--- config.mk ---
export PLATFORM = asap7
export DESIGN_NAME = dmem_port_arbiter_flat
export DESIGN_NICKNAME = d
export VERILOG_FILES = /design/src/rtl/dmem_port_arbiter_if.sv /design/src/rtl/dmem_port_arbiter.sv /design/src/flat_wrapper.sv
export SDC_FILE = /design/constraint.sdc
export NUM_CORES = 1
export LEC_CHECK = 0
export BUFFER_PORTS_ARGS = -buffer_cell BUFx2_ASAP7_75t_R
export CAP_MARGIN = 20
export CORE_MARGIN = 1.2
export CORE_UTILIZATION = 30
export CORNER = TC
export DETAILED_ROUTE_END_ITERATION = 10
export HOLD_SLACK_MARGIN = 10.0
export PLACE_DENSITY = 0.88
export SLEW_MARGIN = 30
export SYNTH_ARGS = -nofsm -noshare
export SYNTH_HDL_FRONTEND = slang
export SYNTH_SLANG_ARGS = --single-unit
--- constraint.sdc ---
# times in ps, capacitances in fF
create_clock -name clk -period 700 [get_ports clk]
set_clock_uncertainty 20 [all_clocks]
set_input_delay 105 -clock clk [delete_from_list [all_inputs] [get_ports clk]]
set_output_delay 105 -clock clk [all_outputs]
set_load 5 [all_outputs]
--- src/rtl/dmem_port_arbiter_if.sv ---
// Bus bundle between the two data-memory requesters (CPU MEM stage, DMA
// engine), the port arbiter and the single-ported data memory.
interface dmem_port_arbiter_if #(
  parameter int unsigned DATA_W = 32,
  parameter int unsigned ADDR_W = 32,
  parameter int unsigned IDX_W  = 10
);
  logic              cpu_req;
  logic              cpu_we;
  logic [ADDR_W-1:0] cpu_addr;
  logic [DATA_W-1:0] cpu_wdata;
  logic [DATA_W-1:0] cpu_rdata;
  logic              cpu_ack;
  logic              cpu_stall;

  logic              dma_req;
  logic              dma_we;
  logic [ADDR_W-1:0] dma_addr;
  logic [DATA_W-1:0] dma_wdata;
  logic [DATA_W-1:0] dma_rdata;
  logic              dma_ack;

  logic [IDX_W-1:0]  mem_idx;
  logic [DATA_W-1:0] mem_wdata;
  logic              mem_we;
  logic              mem_re;
  logic [DATA_W-1:0] mem_rdata;

  // Arbiter view
  modport slave (
    input  cpu_req, cpu_we, cpu_addr, cpu_wdata,
    output cpu_rdata, cpu_ack, cpu_stall,
    input  dma_req, dma_we, dma_addr, dma_wdata,
    output dma_rdata, dma_ack,
    output mem_idx, mem_wdata, mem_we, mem_re,
    input  mem_rdata
  );

  // Requesters + memory view
  modport master (
    output cpu_req, cpu_we, cpu_addr, cpu_wdata,
    input  cpu_rdata, cpu_ack, cpu_stall,
    output dma_req, dma_we, dma_addr, dma_wdata,
    input  dma_rdata, dma_ack,
    input  mem_idx, mem_wdata, mem_we, mem_re,
    output mem_rdata
  );
endinterface

--- src/rtl/dmem_port_arbiter.sv ---
// Data-memory port arbiter: registered owner FSM (IDLE / OWN_CPU / OWN_DMA)
// with round-robin tie-break and a burst cap so neither requester starves.
// The memory mux selects combinationally from the current owner.
module dmem_port_arbiter #(
  parameter int unsigned DATA_W    = 32,
  parameter int unsigned ADDR_W    = 32,
  parameter int unsigned IDX_W     = 10,
  parameter int unsigned MAX_BURST = 4
) (
  input logic                 clk,
  input logic                 rst_n,
  dmem_port_arbiter_if.slave  bus
);

  localparam int unsigned CNT_W = (MAX_BURST > 1) ? $clog2(MAX_BURST) : 1;
  localparam logic [CNT_W-1:0] CNT_MAX = CNT_W'(MAX_BURST - 1);

  typedef enum logic [1:0] {IDLE, OWN_CPU, OWN_DMA} state_e;
  typedef enum logic {OWNER_CPU, OWNER_DMA} owner_e;

  state_e            state, state_next;
  owner_e            last_owner, last_owner_next;
  logic [CNT_W-1:0]  burst_cnt, burst_cnt_next;

  logic              own_we;
  logic [ADDR_W-1:0] own_addr;
  logic [DATA_W-1:0] own_wdata;
  logic              cpu_ack_i, dma_ack_i;
  logic              unused_addr_bits;

  // Owner state, burst counter and round-robin history
  always_ff @(posedge clk or negedge rst_n) begin
    if (!rst_n) begin
      state      <= IDLE;
      burst_cnt  <= '0;
      last_owner <= OWNER_DMA;
    end else begin
      state      <= state_next;
      burst_cnt  <= burst_cnt_next;
      last_owner <= last_owner_next;
    end
  end

  // Next owner, burst count and tie-break history
  always_comb begin
    state_next      = state;
    burst_cnt_next  = burst_cnt;
    last_owner_next = last_owner;

    unique case (state)
      IDLE: begin
        if (bus.cpu_req && bus.dma_req)
          state_next = (last_owner == OWNER_DMA) ? OWN_CPU : OWN_DMA;
        else if (bus.cpu_req)
          state_next = OWN_CPU;
        else if (bus.dma_req)
          state_next = OWN_DMA;
      end
      OWN_CPU: begin
        if (!bus.cpu_req)
          state_next = bus.dma_req ? OWN_DMA : IDLE;
        else if (bus.dma_req && burst_cnt == CNT_MAX)
          state_next = OWN_DMA;
      end
      OWN_DMA: begin
        if (!bus.dma_req)
          state_next = bus.cpu_req ? OWN_CPU : IDLE;
        else if (bus.cpu_req && burst_cnt == CNT_MAX)
          state_next = OWN_CPU;
      end
      default: state_next = IDLE;
    endcase

    // Counter only runs while the owner keeps accessing under contention;
    // any owner change (including to/from IDLE) restarts it.
    if (state_next != state) begin
      burst_cnt_next = '0;
    end else if (state == OWN_CPU) begin
      if (!bus.dma_req)
        burst_cnt_next = '0;
      else if (bus.cpu_req && burst_cnt != CNT_MAX)
        burst_cnt_next = burst_cnt + 1'b1;
    end else if (state == OWN_DMA) begin
      if (!bus.cpu_req)
        burst_cnt_next = '0;
      else if (bus.dma_req && burst_cnt != CNT_MAX)
        burst_cnt_next = burst_cnt + 1'b1;
    end else begin
      burst_cnt_next = '0;
    end

    if (state_next == OWN_CPU && state != OWN_CPU)
      last_owner_next = OWNER_CPU;
    else if (state_next == OWN_DMA && state != OWN_DMA)
      last_owner_next = OWNER_DMA;
  end

  // Acks, owner mux to memory and read-data return
  always_comb begin
    cpu_ack_i = 1'b0;
    dma_ack_i = 1'b0;
    own_we    = 1'b0;
    own_addr  = '0;
    own_wdata = '0;

    unique case (state)
      OWN_CPU: begin
        cpu_ack_i = bus.cpu_req;
        own_we    = bus.cpu_we;
        own_addr  = bus.cpu_addr;
        own_wdata = bus.cpu_wdata;
      end
      OWN_DMA: begin
        dma_ack_i = bus.dma_req;
        own_we    = bus.dma_we;
        own_addr  = bus.dma_addr;
        own_wdata = bus.dma_wdata;
      end
      default: ;
    endcase

    bus.cpu_ack   = cpu_ack_i;
    bus.dma_ack   = dma_ack_i;
    bus.cpu_stall = bus.cpu_req & ~cpu_ack_i;
    bus.mem_we    = (cpu_ack_i | dma_ack_i) & own_we;
    bus.mem_re    = (cpu_ack_i | dma_ack_i) & ~own_we;
    bus.mem_idx   = own_addr[IDX_W+1:2];
    bus.mem_wdata = own_wdata;
    bus.cpu_rdata = (cpu_ack_i && !bus.cpu_we) ? bus.mem_rdata : '0;
    bus.dma_rdata = (dma_ack_i && !bus.dma_we) ? bus.mem_rdata : '0;
  end

  // Byte-lane bits and bits above the 4 KiB window are intentionally dropped
  assign unused_addr_bits = ^{own_addr[ADDR_W-1:IDX_W+2], own_addr[1:0]};

endmodule

--- src/flat_wrapper.sv ---
// flat-port wrapper written by rule: the top's interface ports become plain ports
module dmem_port_arbiter_flat 
#(
  parameter int unsigned DATA_W    = 32,
  parameter int unsigned ADDR_W    = 32,
  parameter int unsigned IDX_W     = 10,
  parameter int unsigned MAX_BURST = 4
)
  (clk, rst_n, bus_cpu_req, bus_cpu_we, bus_cpu_addr, bus_cpu_wdata, bus_cpu_rdata, bus_cpu_ack, bus_cpu_stall, bus_dma_req, bus_dma_we, bus_dma_addr, bus_dma_wdata, bus_dma_rdata, bus_dma_ack, bus_mem_idx, bus_mem_wdata, bus_mem_we, bus_mem_re, bus_mem_rdata);
  dmem_port_arbiter_if #(.DATA_W(DATA_W), .ADDR_W(ADDR_W), .IDX_W(IDX_W)) bus_i ();
  input logic clk;
  input logic rst_n;
  input wire logic [$bits(bus_i.cpu_req)-1:0] bus_cpu_req;
  input wire logic [$bits(bus_i.cpu_we)-1:0] bus_cpu_we;
  input wire logic [$bits(bus_i.cpu_addr)-1:0] bus_cpu_addr;
  input wire logic [$bits(bus_i.cpu_wdata)-1:0] bus_cpu_wdata;
  output wire logic [$bits(bus_i.cpu_rdata)-1:0] bus_cpu_rdata;
  output wire logic [$bits(bus_i.cpu_ack)-1:0] bus_cpu_ack;
  output wire logic [$bits(bus_i.cpu_stall)-1:0] bus_cpu_stall;
  input wire logic [$bits(bus_i.dma_req)-1:0] bus_dma_req;
  input wire logic [$bits(bus_i.dma_we)-1:0] bus_dma_we;
  input wire logic [$bits(bus_i.dma_addr)-1:0] bus_dma_addr;
  input wire logic [$bits(bus_i.dma_wdata)-1:0] bus_dma_wdata;
  output wire logic [$bits(bus_i.dma_rdata)-1:0] bus_dma_rdata;
  output wire logic [$bits(bus_i.dma_ack)-1:0] bus_dma_ack;
  output wire logic [$bits(bus_i.mem_idx)-1:0] bus_mem_idx;
  output wire logic [$bits(bus_i.mem_wdata)-1:0] bus_mem_wdata;
  output wire logic [$bits(bus_i.mem_we)-1:0] bus_mem_we;
  output wire logic [$bits(bus_i.mem_re)-1:0] bus_mem_re;
  input wire logic [$bits(bus_i.mem_rdata)-1:0] bus_mem_rdata;
  assign bus_i.cpu_req = bus_cpu_req;
  assign bus_i.cpu_we = bus_cpu_we;
  assign bus_i.cpu_addr = bus_cpu_addr;
  assign bus_i.cpu_wdata = bus_cpu_wdata;
  assign bus_cpu_rdata = bus_i.cpu_rdata;
  assign bus_cpu_ack = bus_i.cpu_ack;
  assign bus_cpu_stall = bus_i.cpu_stall;
  assign bus_i.dma_req = bus_dma_req;
  assign bus_i.dma_we = bus_dma_we;
  assign bus_i.dma_addr = bus_dma_addr;
  assign bus_i.dma_wdata = bus_dma_wdata;
  assign bus_dma_rdata = bus_i.dma_rdata;
  assign bus_dma_ack = bus_i.dma_ack;
  assign bus_mem_idx = bus_i.mem_idx;
  assign bus_mem_wdata = bus_i.mem_wdata;
  assign bus_mem_we = bus_i.mem_we;
  assign bus_mem_re = bus_i.mem_re;
  assign bus_i.mem_rdata = bus_mem_rdata;
  dmem_port_arbiter #(.DATA_W(DATA_W), .ADDR_W(ADDR_W), .IDX_W(IDX_W), .MAX_BURST(MAX_BURST)) u_core (.clk(clk), .rst_n(rst_n), .bus(bus_i));
endmodule
==> impl_metrics.json, run 1 <==
{
  "status": "finished clean",
  "totalWireLength_um": 976,
  "viasPerCell": 6.49,
  "worst_slack_ps": 269,
  "via_count": 2896,
  "cp_max_fo": 33,
  "ys_seq_area_frac": 0.105,
  "pwr-share-seq": 0.068,
  "path_cells": "BUFx2 > INVx1 > AND2x2 > OR2x2 > BUFx2",
  "yosys.area.top_type_share": 0.328,
  "initial_core_util": 0.311,
  "synth_top_flop_cell": "DFFASRHQNx1",
  "cp_common_cell": "BUFx2",
  "pre_cts_ws_ps": 269,
  "fmaxAchievable_ghz": 2.32,
  "path_class": "primary input to output port",
  "critPathLaunchType": "primary input",
  "chipWidth_um": 10.2,
  "detail-route-antenna-nets": 0,
  "reg2reg_depth": 4,
  "grt_overflow_total": 0,
  "p_int_uw": 91.9,
  "first_iter_violations": 82,
  "reg2reg_from": "u_core.state[0]",
  "rsz0062_at_grt": "no",
  "synth.distinct_cells": 22,
  "cts_made_buffers": 3,
  "cp.required_ps": 575,
  "slew_headroom": 0.329,
  "yosys.area.top_type": "AND3x1",
  "grt_max_degree": 45,
  "core.rowCount": 28,
  "cts-resized-gates": 0,
  "syn-mean-instance-area_um2": 0.109,
  "dr.pass1.iters": 2,
  "fin_nets": 557,
  "post_drt_wl_per_cell_um": 2.19,
  "cts_tree": "built",
  "fin_setup_tns_ps": 0,
  "synth_commonest_cells": "68 x AND3x1, 42 x AO22x1, 16 x BUFx2",
  "timing.final.max_slew_violations": 0,
  "track_usage": 0.102,
  "cts_htree_levels": 1,
  "r2r_end": "u_core.burst_cnt[1]",
  "p_sw_uw": 133,
  "power.leakage_uw": 0.0335,
  "syn_area_um2": 18.1,
  "period_minus_slack_ps": 431,
  "ir_worst_vdd_mv": 1.41,
  "first_global_vias": 2761,
  "grt_pass1_wl_um": 1360,
  "powerDensity_nw_per_um2": 6280,
  "cp_top_family": "buffers and inverters",
  "max_stage_delay_ps": 92,
  "switching_share": 0.591,
  "synth_seq_cells": 5,
  "hold_viol": 0,
  "insertion_delay_ps": 36,
  "worstSetupEndpointType": "output port",
  "hold_path_class": "primary input to async pin",
  "numPortBuffers": 232,
  "antennaDiodeCount": 0,
  "critical_path_arrival_ps": 306,
  "synth_warnings": 1,
  "p_clk_frac": 0.040,
  "final-setup-viol-count": 0,
  "post-dp-hpwl_um": 832,
  "drc": 0,
  "fin_crit_sh": 0.616,
  "synth.most_common_cell": "AND3x1",
  "synthArstFlopShare": 1.00,
  "cts_num_sinks": 5,
  "area_delta_synth_final_pct": 97.3,
  "layout-drive-gt1-share": 0.654,
  "clk_pin_slew_ps": 12,
  "clock_path_buffers": 2,
  "crit_path_top_delay_cell": "INVx1",
  "num_io_pins": 277,
  "hold_buffers": 0,
  "clk_root_buffer_cell": "BUFx2",
  "synth_cells": 167,
  "netlist_top_cells_area": "AND3x1 33%, AO22x1 30%, DFFASRHQNx1 10%, BUFx2 6.4%, AND2x2 2.4%",
  "holdWs_ps": 41.5,
  "die_area_um2": 104,
  "rrSetupSlack_ps": 422,
  "post-cts-setup-buffer-count": 0,
  "comb_power_share": 0.891,
  "gp_congestion": 0.571,
  "crit_buf_inv": 3,
  "cap_violations": 0,
  "core_um2": 58.4,
  "die_y_um": 10.2,
  "tightest_slew_ps": 215
}
==> per-stage QoR <==
step                      utilization  instances  cell area (um2)  total power [uW]
after floorplan                     -        171             18.3               160
after global placement          0.598        438             34.9               212
after detailed placement        0.603        440             35.2               215
after CTS                       0.608        444             35.5               225
after global routing            0.613        446             35.8               232
final                           0.613        446             35.8               225
==> worst max path at each step <==
stage / startpoint / endpoint / slack, ps / cells after the start
after detailed placement: bus_cpu_we / bus_mem_re / 269 / 5
after global placement: bus_cpu_req / bus_mem_re / 230 / 5
after floorplan: bus_cpu_req / bus_cpu_rdata[22] / 360 / 4
after CTS: bus_cpu_we / bus_mem_re / 269 / 5
after global routing: bus_dma_we / bus_mem_re / 262 / 5
final: bus_dma_we / bus_mem_re / 269 / 5
==> per-layer routing <==
metal | GRT usage | wire (um) | vias up
M7 | 0 | 0 | -
M6 | 0 | 0 | 0
M5 | 0.0687 | 137 | 0
M4 | 0.0601 | 173 | 148
M3 | 0.191 | 400 | 346
M2 | 0.185 | 264 | 1315
M1 | - | - | 1087
==> layout make-up <==
type	instances	area, um2
Tap cell	56	1.63
Sequential cell	5	1.90
Fill cell	334	22.6
Multi-Input combinational cell	133	13.9
Tie cell	5	0.219
Clock buffer	4	0.292
Inverter	7	0.335
Timing Repair Buffer	236	17.5
==> power by group through the flow <==
stage,Clock [uW],Sequential [uW],Combinational [uW]
6_report,9.07,15.4,200
5_1_grt,9.76,15.7,206
4_1_cts,9.08,15.3,201
3_5_place_dp,0,15.5,200
3_3_place_gp,0,15.3,197
2_1_floorplan,0,15.0,145
==> cell families (layout without fill, tap and decap cells) <==
family          Yosys count  count (layout)  synth area share
flops                     5               5             0.105
simple gates             82              82             0.403
xor+xnor                  1               1           0.00884
other cells               1               5           0.00241
compound gates           50              50             0.355
buf+inv                  28             247             0.126
==> worst reg2reg max path: cells and delay by family, from the launching register on <==
kind                   cells  stage delay, ps
buffers and inverters      1              18
AND/OR/NAND/NOR            3             142
flip-flops                 1              80
==> state kept, by name (all words and copies together) (netlist names) <==
| register | cells |
|---|---|
| u_core.last_owner | 1 |
| u_core.state | 2 |
| u_core.burst_cnt | 2 |
==> cells in the final DEF (no fill, tap or decap) <==
| cell | n |
|---|---|
| INVx2 | 2 |
| OR4x1 | 1 |
| AND3x1 | 68 |
| OA21x2 | 2 |
| OA211x2 | 2 |
| AO32x1 | 3 |
| NAND2x1 | 1 |
| BUFx6f | 4 |
| AND2x2 | 5 |
| OR2x2 | 2 |
| AOI22x1 | 1 |
| BUFx2 | 236 |
| XOR2x2 | 1 |
| INVx1 | 5 |
| NOR2x1 | 1 |
| TIEHIx1 | 5 |
| AND3x4 | 1 |
| AO22x1 | 42 |
| DFFASRHQNx1 | 5 |
| OR3x1 | 3 |
(Power assumes the default switching activity.)
==> inputs of run 2 (changes only) <==
--- a/config.mk
+++ b/config.mk
@@ -5,14 +5,15 @@
 export SDC_FILE = /design/constraint.sdc
 export NUM_CORES = 1
 export LEC_CHECK = 0
+export ABC_AREA = 1
 export BUFFER_PORTS_ARGS = -buffer_cell BUFx2_ASAP7_75t_R
 export CAP_MARGIN = 20
 export CORE_MARGIN = 1.2
-export CORE_UTILIZATION = 30
+export CORE_UTILIZATION = 34
 export CORNER = TC
 export DETAILED_ROUTE_END_ITERATION = 10
 export HOLD_SLACK_MARGIN = 10.0
-export PLACE_DENSITY = 0.88
+export PLACE_DENSITY = 0.83
 export SLEW_MARGIN = 30
 export SYNTH_ARGS = -nofsm -noshare
 export SYNTH_HDL_FRONTEND = slang
==> constraint.sdc (replaced) <==
# times in ps, capacitances in fF
create_clock -name clk -period 400 [get_ports clk]
set_clock_uncertainty 20 [all_clocks]
set_input_delay 60 -clock clk [delete_from_list [all_inputs] [get_ports clk]]
set_output_delay 60 -clock clk [all_outputs]
set_load 5 [all_outputs]
==> run 2 against run 1 <==
Highest routed layer unchanged. Synthesized area rose by 44%. Sequential cell count stayed put. Non-clock buffer count rose by 9. Wire length is 0.20% lower. Global-route usage down 1.0 points. Worst hold slack worse by 29 ps. Via count grew 0.41%.
==> impl_metrics.json, run 2 <==
{
  "status": "finished clean",
  "dr.pass1.iters": 2,
  "insertion_delay_ps": 37,
  "synthArstFlopShare": 1.00,
  "reg2reg_depth": 7,
  "area_delta_synth_final_pct": 67.5,
  "timing.final.max_slew_violations": 0,
  "track_usage": 0.0920,
  "power_uw": 465,
  "first_global_vias": 2962,
  "detail-route-antenna-nets": 0,
  "yosys.area.top_type": "NOR2x2",
  "num_io_pins": 277,
  "synth_commonest_cells": "62 x NOR2x2, 43 x AO22x1, 38 x INVx1",
  "powerDensity_nw_per_um2": 10600,
  "ys_seq_area_frac": 0.0727,
  "fin_crit_sh": 0.972,
  "clk_pin_slew_ps": 13,
  "synth_seq_cells": 5,
  "synth_warnings": 1,
  "clk_root_buffer_cell": "BUFx2",
  "die_area_um2": 124,
  "core.rowCount": 31,
  "path_class": "register to output port",
  "worstSetupEndpointType": "output port",
  "critPathLaunchType": "register",
  "crit_path_top_delay_cell": "DFFASRHQNx1",
  "grtUsagem3": 0.172,
  "syn_area_um2": 26.1,
  "tightest_slew_ps": 115,
  "core_um2": 72.8,
  "totalWireLength_um": 974,
  "cap_violations": 0,
  "cts_made_buffers": 3,
  "grt_use_m2": 0.166,
  "synth_cells": 211,
  "first_iter_violations": 52,
  "busiest_layer": "M3",
  "r2r_end": "u_core.burst_cnt[0]",
  "chipWidth_um": 11.2,
  "cp_max_fo": 32,
  "gp_congestion": 0.564,
  "mostFrequentLayoutCell": "BUFx2",
  "grtUsagem4": 0.0530,
  "utilization": 0.600,
  "syn-mean-instance-area_um2": 0.123,
  "fin_setup_tns_ps": 0,
  "power.leakage_uw": 0.0405,
  "reg2reg_from": "u_core.state[1]",
  "max_stage_delay_ps": 65,
  "hold_path_class": "primary input to async pin",
  "reg_top3": "u_core.burst_cnt (2), u_core.state (2), u_core.last_owner (1)",
  "drc": 0,
  "final-setup-viol-count": 0,
  "numPortBuffers": 232,
  "die_y_um": 11.2,
  "cp.required_ps": 320,
  "rrSetupSlack_ps": 137,
  "layout-drive-gt1-share": 0.717,
  "fin_nets": 612,
  "synth.distinct_cells": 22,
  "path_cells": "BUFx3 > INVx5 > OR4x1 > BUFx24 > NOR2x1 > BUFx2",
  "layout_common_cells": "237 x BUFx2, 62 x NOR2x2, 43 x AO22x1",
  "post_drt_wl_per_cell_um": 1.92,
  "cts_htree_levels": 1,
  "cts_tree": "built",
  "slew_headroom": 0.642,
  "critical_path_arrival_ps": 309,
  "grt_max_degree": 33,
  "hold_viol": 0,
  "cts-resized-gates": 0,
  "yosys.area.top_type_share": 0.347,
  "dpl.cell_count": 498,
  "ir_worst_vdd_mv": 3.21,
  "pre_cts_ws_ps": 43.1,
  "synth_top_flop_cell": "DFFASRHQNx1",
  "worst_slack_ps": 11.4,
  "initial_core_util": 0.358,
  "viasPerCell": 5.74,
  "post-dp-hpwl_um": 871,
  "instances_no_fill": 507,
  "clock_path_buffers": 2,
  "grt_pass1_wl_um": 1480,
  "cts_num_sinks": 5,
  "via_count": 2908,
  "synth.most_common_cell": "NOR2x2",
  "rsz0062_at_grt": "no",
  "grt_overflow_total": 0,
  "netlist_top_cells_area": "NOR2x2 35%, AO22x1 22%, BUFx12f 8.1%, DFFASRHQNx1 7.3%, INVx1 6.4%",
  "fmaxAchievable_ghz": 2.57,
  "period_minus_slack_ps": 389,
  "antennaDiodeCount": 0
}
[run 2: critical path, delay by kind of cell (launching register included)]
kind | cells | cell delay, ps
DFF | 1 | 65
and+or+nand+nor | 2 | 65
buffers and inverters | 4 | 111
[run 2: cell type report]
cell class | instances | area (um2)
Fill cell | 388 | 29.1
Timing Repair Buffer | 245 | 18.5
Inverter | 42 | 1.98
Multi-Input combinational cell | 144 | 19.0
Tie cell | 5 | 0.219
Tap cell | 62 | 1.81
Sequential cell | 5 | 1.90
Clock buffer | 4 | 0.292
[run 2: metrics by stage]
stage	cell area, um2	hold slack, ps
floorplan	26.2	13.3
global placement	42.9	36.5
detailed placement	42.9	36.7
CTS	43.4	11.7
global route	43.7	11.4
finish	43.7	12.2
[run 2: timing repair]
item	CTS	global route
setup endpoints to repair	1	22
setup buffers	0	3
cloned	1	0
endpoints found under the hold margin	5	0
pin swaps	1	0
hold buffers	1	0
[run 2: per-layer routing]
layer | wire length (um) | share of wire
M2 | 282 | 0.29
M3 | 411 | 0.42
M7 | 0 | 0
M5 | 139 | 0.14
M6 | 0 | 0
M4 | 141 | 0.14
[run 2: logic make-up after synthesis]
family                 count (synthesis)  synth area share
buffers and inverters                 62             0.201
AO/OA/AOI/OAI                         55             0.267
XOR/XNOR                               1           0.00616
other                                  1           0.00168
flip-flops                             5            0.0727
AND/OR/NAND/NOR                       87             0.450
[run 2: worst max path at each step]
stage / start / end
after CTS: u_core.state[1] / bus_cpu_rdata[31]
after detailed placement: u_core.state[1] / bus_mem_we
after global routing: u_core.state[1] / bus_cpu_rdata[31]
after global placement: u_core.state[1] / bus_mem_we
final: u_core.state[1] / bus_cpu_rdata[31]
after floorplan: u_core.state[1] / bus_cpu_rdata[10]
[run 2: power breakdown]
| group | switching [uW] | total, uW | internal (uW) |
|---|---|---|---|
| combinational | 271 | 423 | 151 |
| clock | 6.57 | 16.6 | 10.0 |
| sequential | 5.37 | 25.7 | 20.3 |
==> inputs of run 3 (changes only) <==
--- a/config.mk
+++ b/config.mk
@@ -13,8 +13,9 @@
 export CORNER = TC
 export DETAILED_ROUTE_END_ITERATION = 10
 export HOLD_SLACK_MARGIN = 10.0
-export PLACE_DENSITY = 0.83
+export PLACE_DENSITY = 0.79
 export SLEW_MARGIN = 30
 export SYNTH_ARGS = -nofsm -noshare
 export SYNTH_HDL_FRONTEND = slang
 export SYNTH_SLANG_ARGS = --single-unit
+export TNS_END_PERCENT = 30
==> run 3 against run 2 <==
Clock-buffer cell count did not move. Sequential power rose by 23%. Maximum frequency rose by 2.0%. Sequential share of layout area rose by 0.068 points. Highest routed layer unchanged.
==> impl_metrics.json, run 3 (synthesis gave the netlist of run 2 again) <==
{
  "chipWidth_um": 11.2,
  "area_delta_synth_final_pct": 65.0,
  "cts_num_sinks": 5,
  "viasPerCell": 5.82,
  "hold_buffers": 1,
  "tightest_slew_ps": 92.1,
  "cp_max_fo": 27,
  "powerDensity_nw_per_um2": 10600,
  "grt_overflow_total": 0,
  "fmaxAchievable_ghz": 2.63,
  "worstSetupEndpointType": "output port",
  "cts_htree_levels": 1,
  "die_area_um2": 124,
  "ir_worst_vdd_mv": 2.24,
  "gp_congestion": 0.583,
  "m4WireLength_um": 164,
  "num_io_pins": 277,
  "utilization": 0.591,
  "timing.final.max_slew_violations": 0,
  "hold_path_class": "primary input to async pin",
  "status": "finished clean",
  "first_iter_violations": 79,
  "core.rowCount": 31,
  "antennaDiodeCount": 0,
  "highest_layer": "M5",
  "core_um2": 72.8,
  "rsz0062_at_grt": "no",
  "fin_setup_tns_ps": 0,
  "first_global_vias": 3008,
  "pre_cts_ws_ps": 68.3,
  "critPathLaunchType": "register",
  "clk_root_buffer_cell": "BUFx2",
  "period_minus_slack_ps": 381,
  "reg_top3": "u_core.burst_cnt (2), u_core.state (2), u_core.last_owner (1)",
  "cp.required_ps": 320,
  "wl_m2_um": 254,
  "route.m3.wl_um": 396,
  "reg2reg_depth": 6,
  "power.leakage_uw": 0.0390,
  "grt_pass1_wl_um": 1450,
  "numPortBuffers": 232,
  "final-setup-viol-count": 0,
  "dr.pass1.iters": 2,
  "cts_tree": "built",
  "detail-route-antenna-nets": 0,
  "layout-drive-gt1-share": 0.716,
  "grt_max_degree": 43,
  "clk_pin_slew_ps": 13,
  "slew_headroom": 0.712,
  "track_usage": 0.0897,
  "critical_path_arrival_ps": 301,
  "path_class": "register to output port",
  "fin_crit_sh": 0.952,
  "totalWireLength_um": 956,
  "r2r_end": "u_core.burst_cnt[1]",
  "mostFrequentLayoutCell": "BUFx2",
  "drc": 0,
  "post-dp-hpwl_um": 878,
  "insertion_delay_ps": 36,
  "cts_made_buffers": 3,
  "post-cts-setup-buffer-count": 0,
  "via_count": 2922,
  "layout_common_cells": "237 x BUFx2, 62 x NOR2x2, 43 x AO22x1",
  "rrSetupSlack_ps": 133,
  "clock_path_buffers": 2,
  "post_drt_wl_per_cell_um": 1.90,
  "hold_viol": 0,
  "cap_violations": 0,
  "initial_core_util": 0.358,
  "fin_nets": 607,
  "cts-resized-gates": 0,
  "worst_slack_ps": 19.2,
  "reg2reg_from": "u_core.state[1]",
  "die_y_um": 11.2
}
-- run 3: per-layer routing --
metal / up-vias / GRT usage
M7: - / 0
M6: 0 / 0
M5: 0 / 0.0636
M4: 141 / 0.0634
M3: 295 / 0.160
M2: 1355 / 0.159
M1: 1131 / -
-- run 3: power breakdown --
| group | total (uW) | switching, uW | internal (uW) |
|---|---|---|---|
| logic | 407 | 262 | 145 |
| registers | 31.5 | 11.2 | 20.3 |
| clock network | 16.2 | 6.17 | 10.0 |
| total | 455 | 280 | 175 |
-- run 3: layout make-up --
class,count,area (um2)
clock buffer,4,0.292
fill,378,29.8
inverter,42,1.98
multi-input combinational,143,18.9
sequential,5,1.90
tap,62,1.81
tie,5,0.219
timing repair buffer,241,17.9
-- run 3: worst max-delay path by stage --
stage	start	end	cells past startpoint
2_1_floorplan	u_core.state[1]	bus_cpu_rdata[10]	6
3_3_place_gp	bus_cpu_req	bus_cpu_rdata[11]	6
3_5_place_dp	bus_dma_req	bus_dma_rdata[15]	6
4_1_cts	u_core.state[1]	bus_cpu_rdata[14]	5
5_1_grt	u_core.state[1]	bus_cpu_rdata[14]	5
6_report	u_core.state[1]	bus_cpu_rdata[14]	5
-- run 3: worst max-delay path: stages (launching register included) --
cell and delay [ps]:
DFFASRHQNx1 90, INVx5 18, OR4x1 46, BUFx10 40, NOR2x2 17, BUFx2 31
-- run 3: through the flow --
stage	hold slack [ps]	std cells	instance area, um2	power (uW)
2_1_floorplan	13.3	215	26.2	347
3_3_place_gp	36.4	497	42.6	438
3_5_place_dp	36.8	497	42.6	440
4_1_cts	12.9	502	43.0	458
5_1_grt	12.4	502	43.0	471
6_report	13.6	502	43.0	455
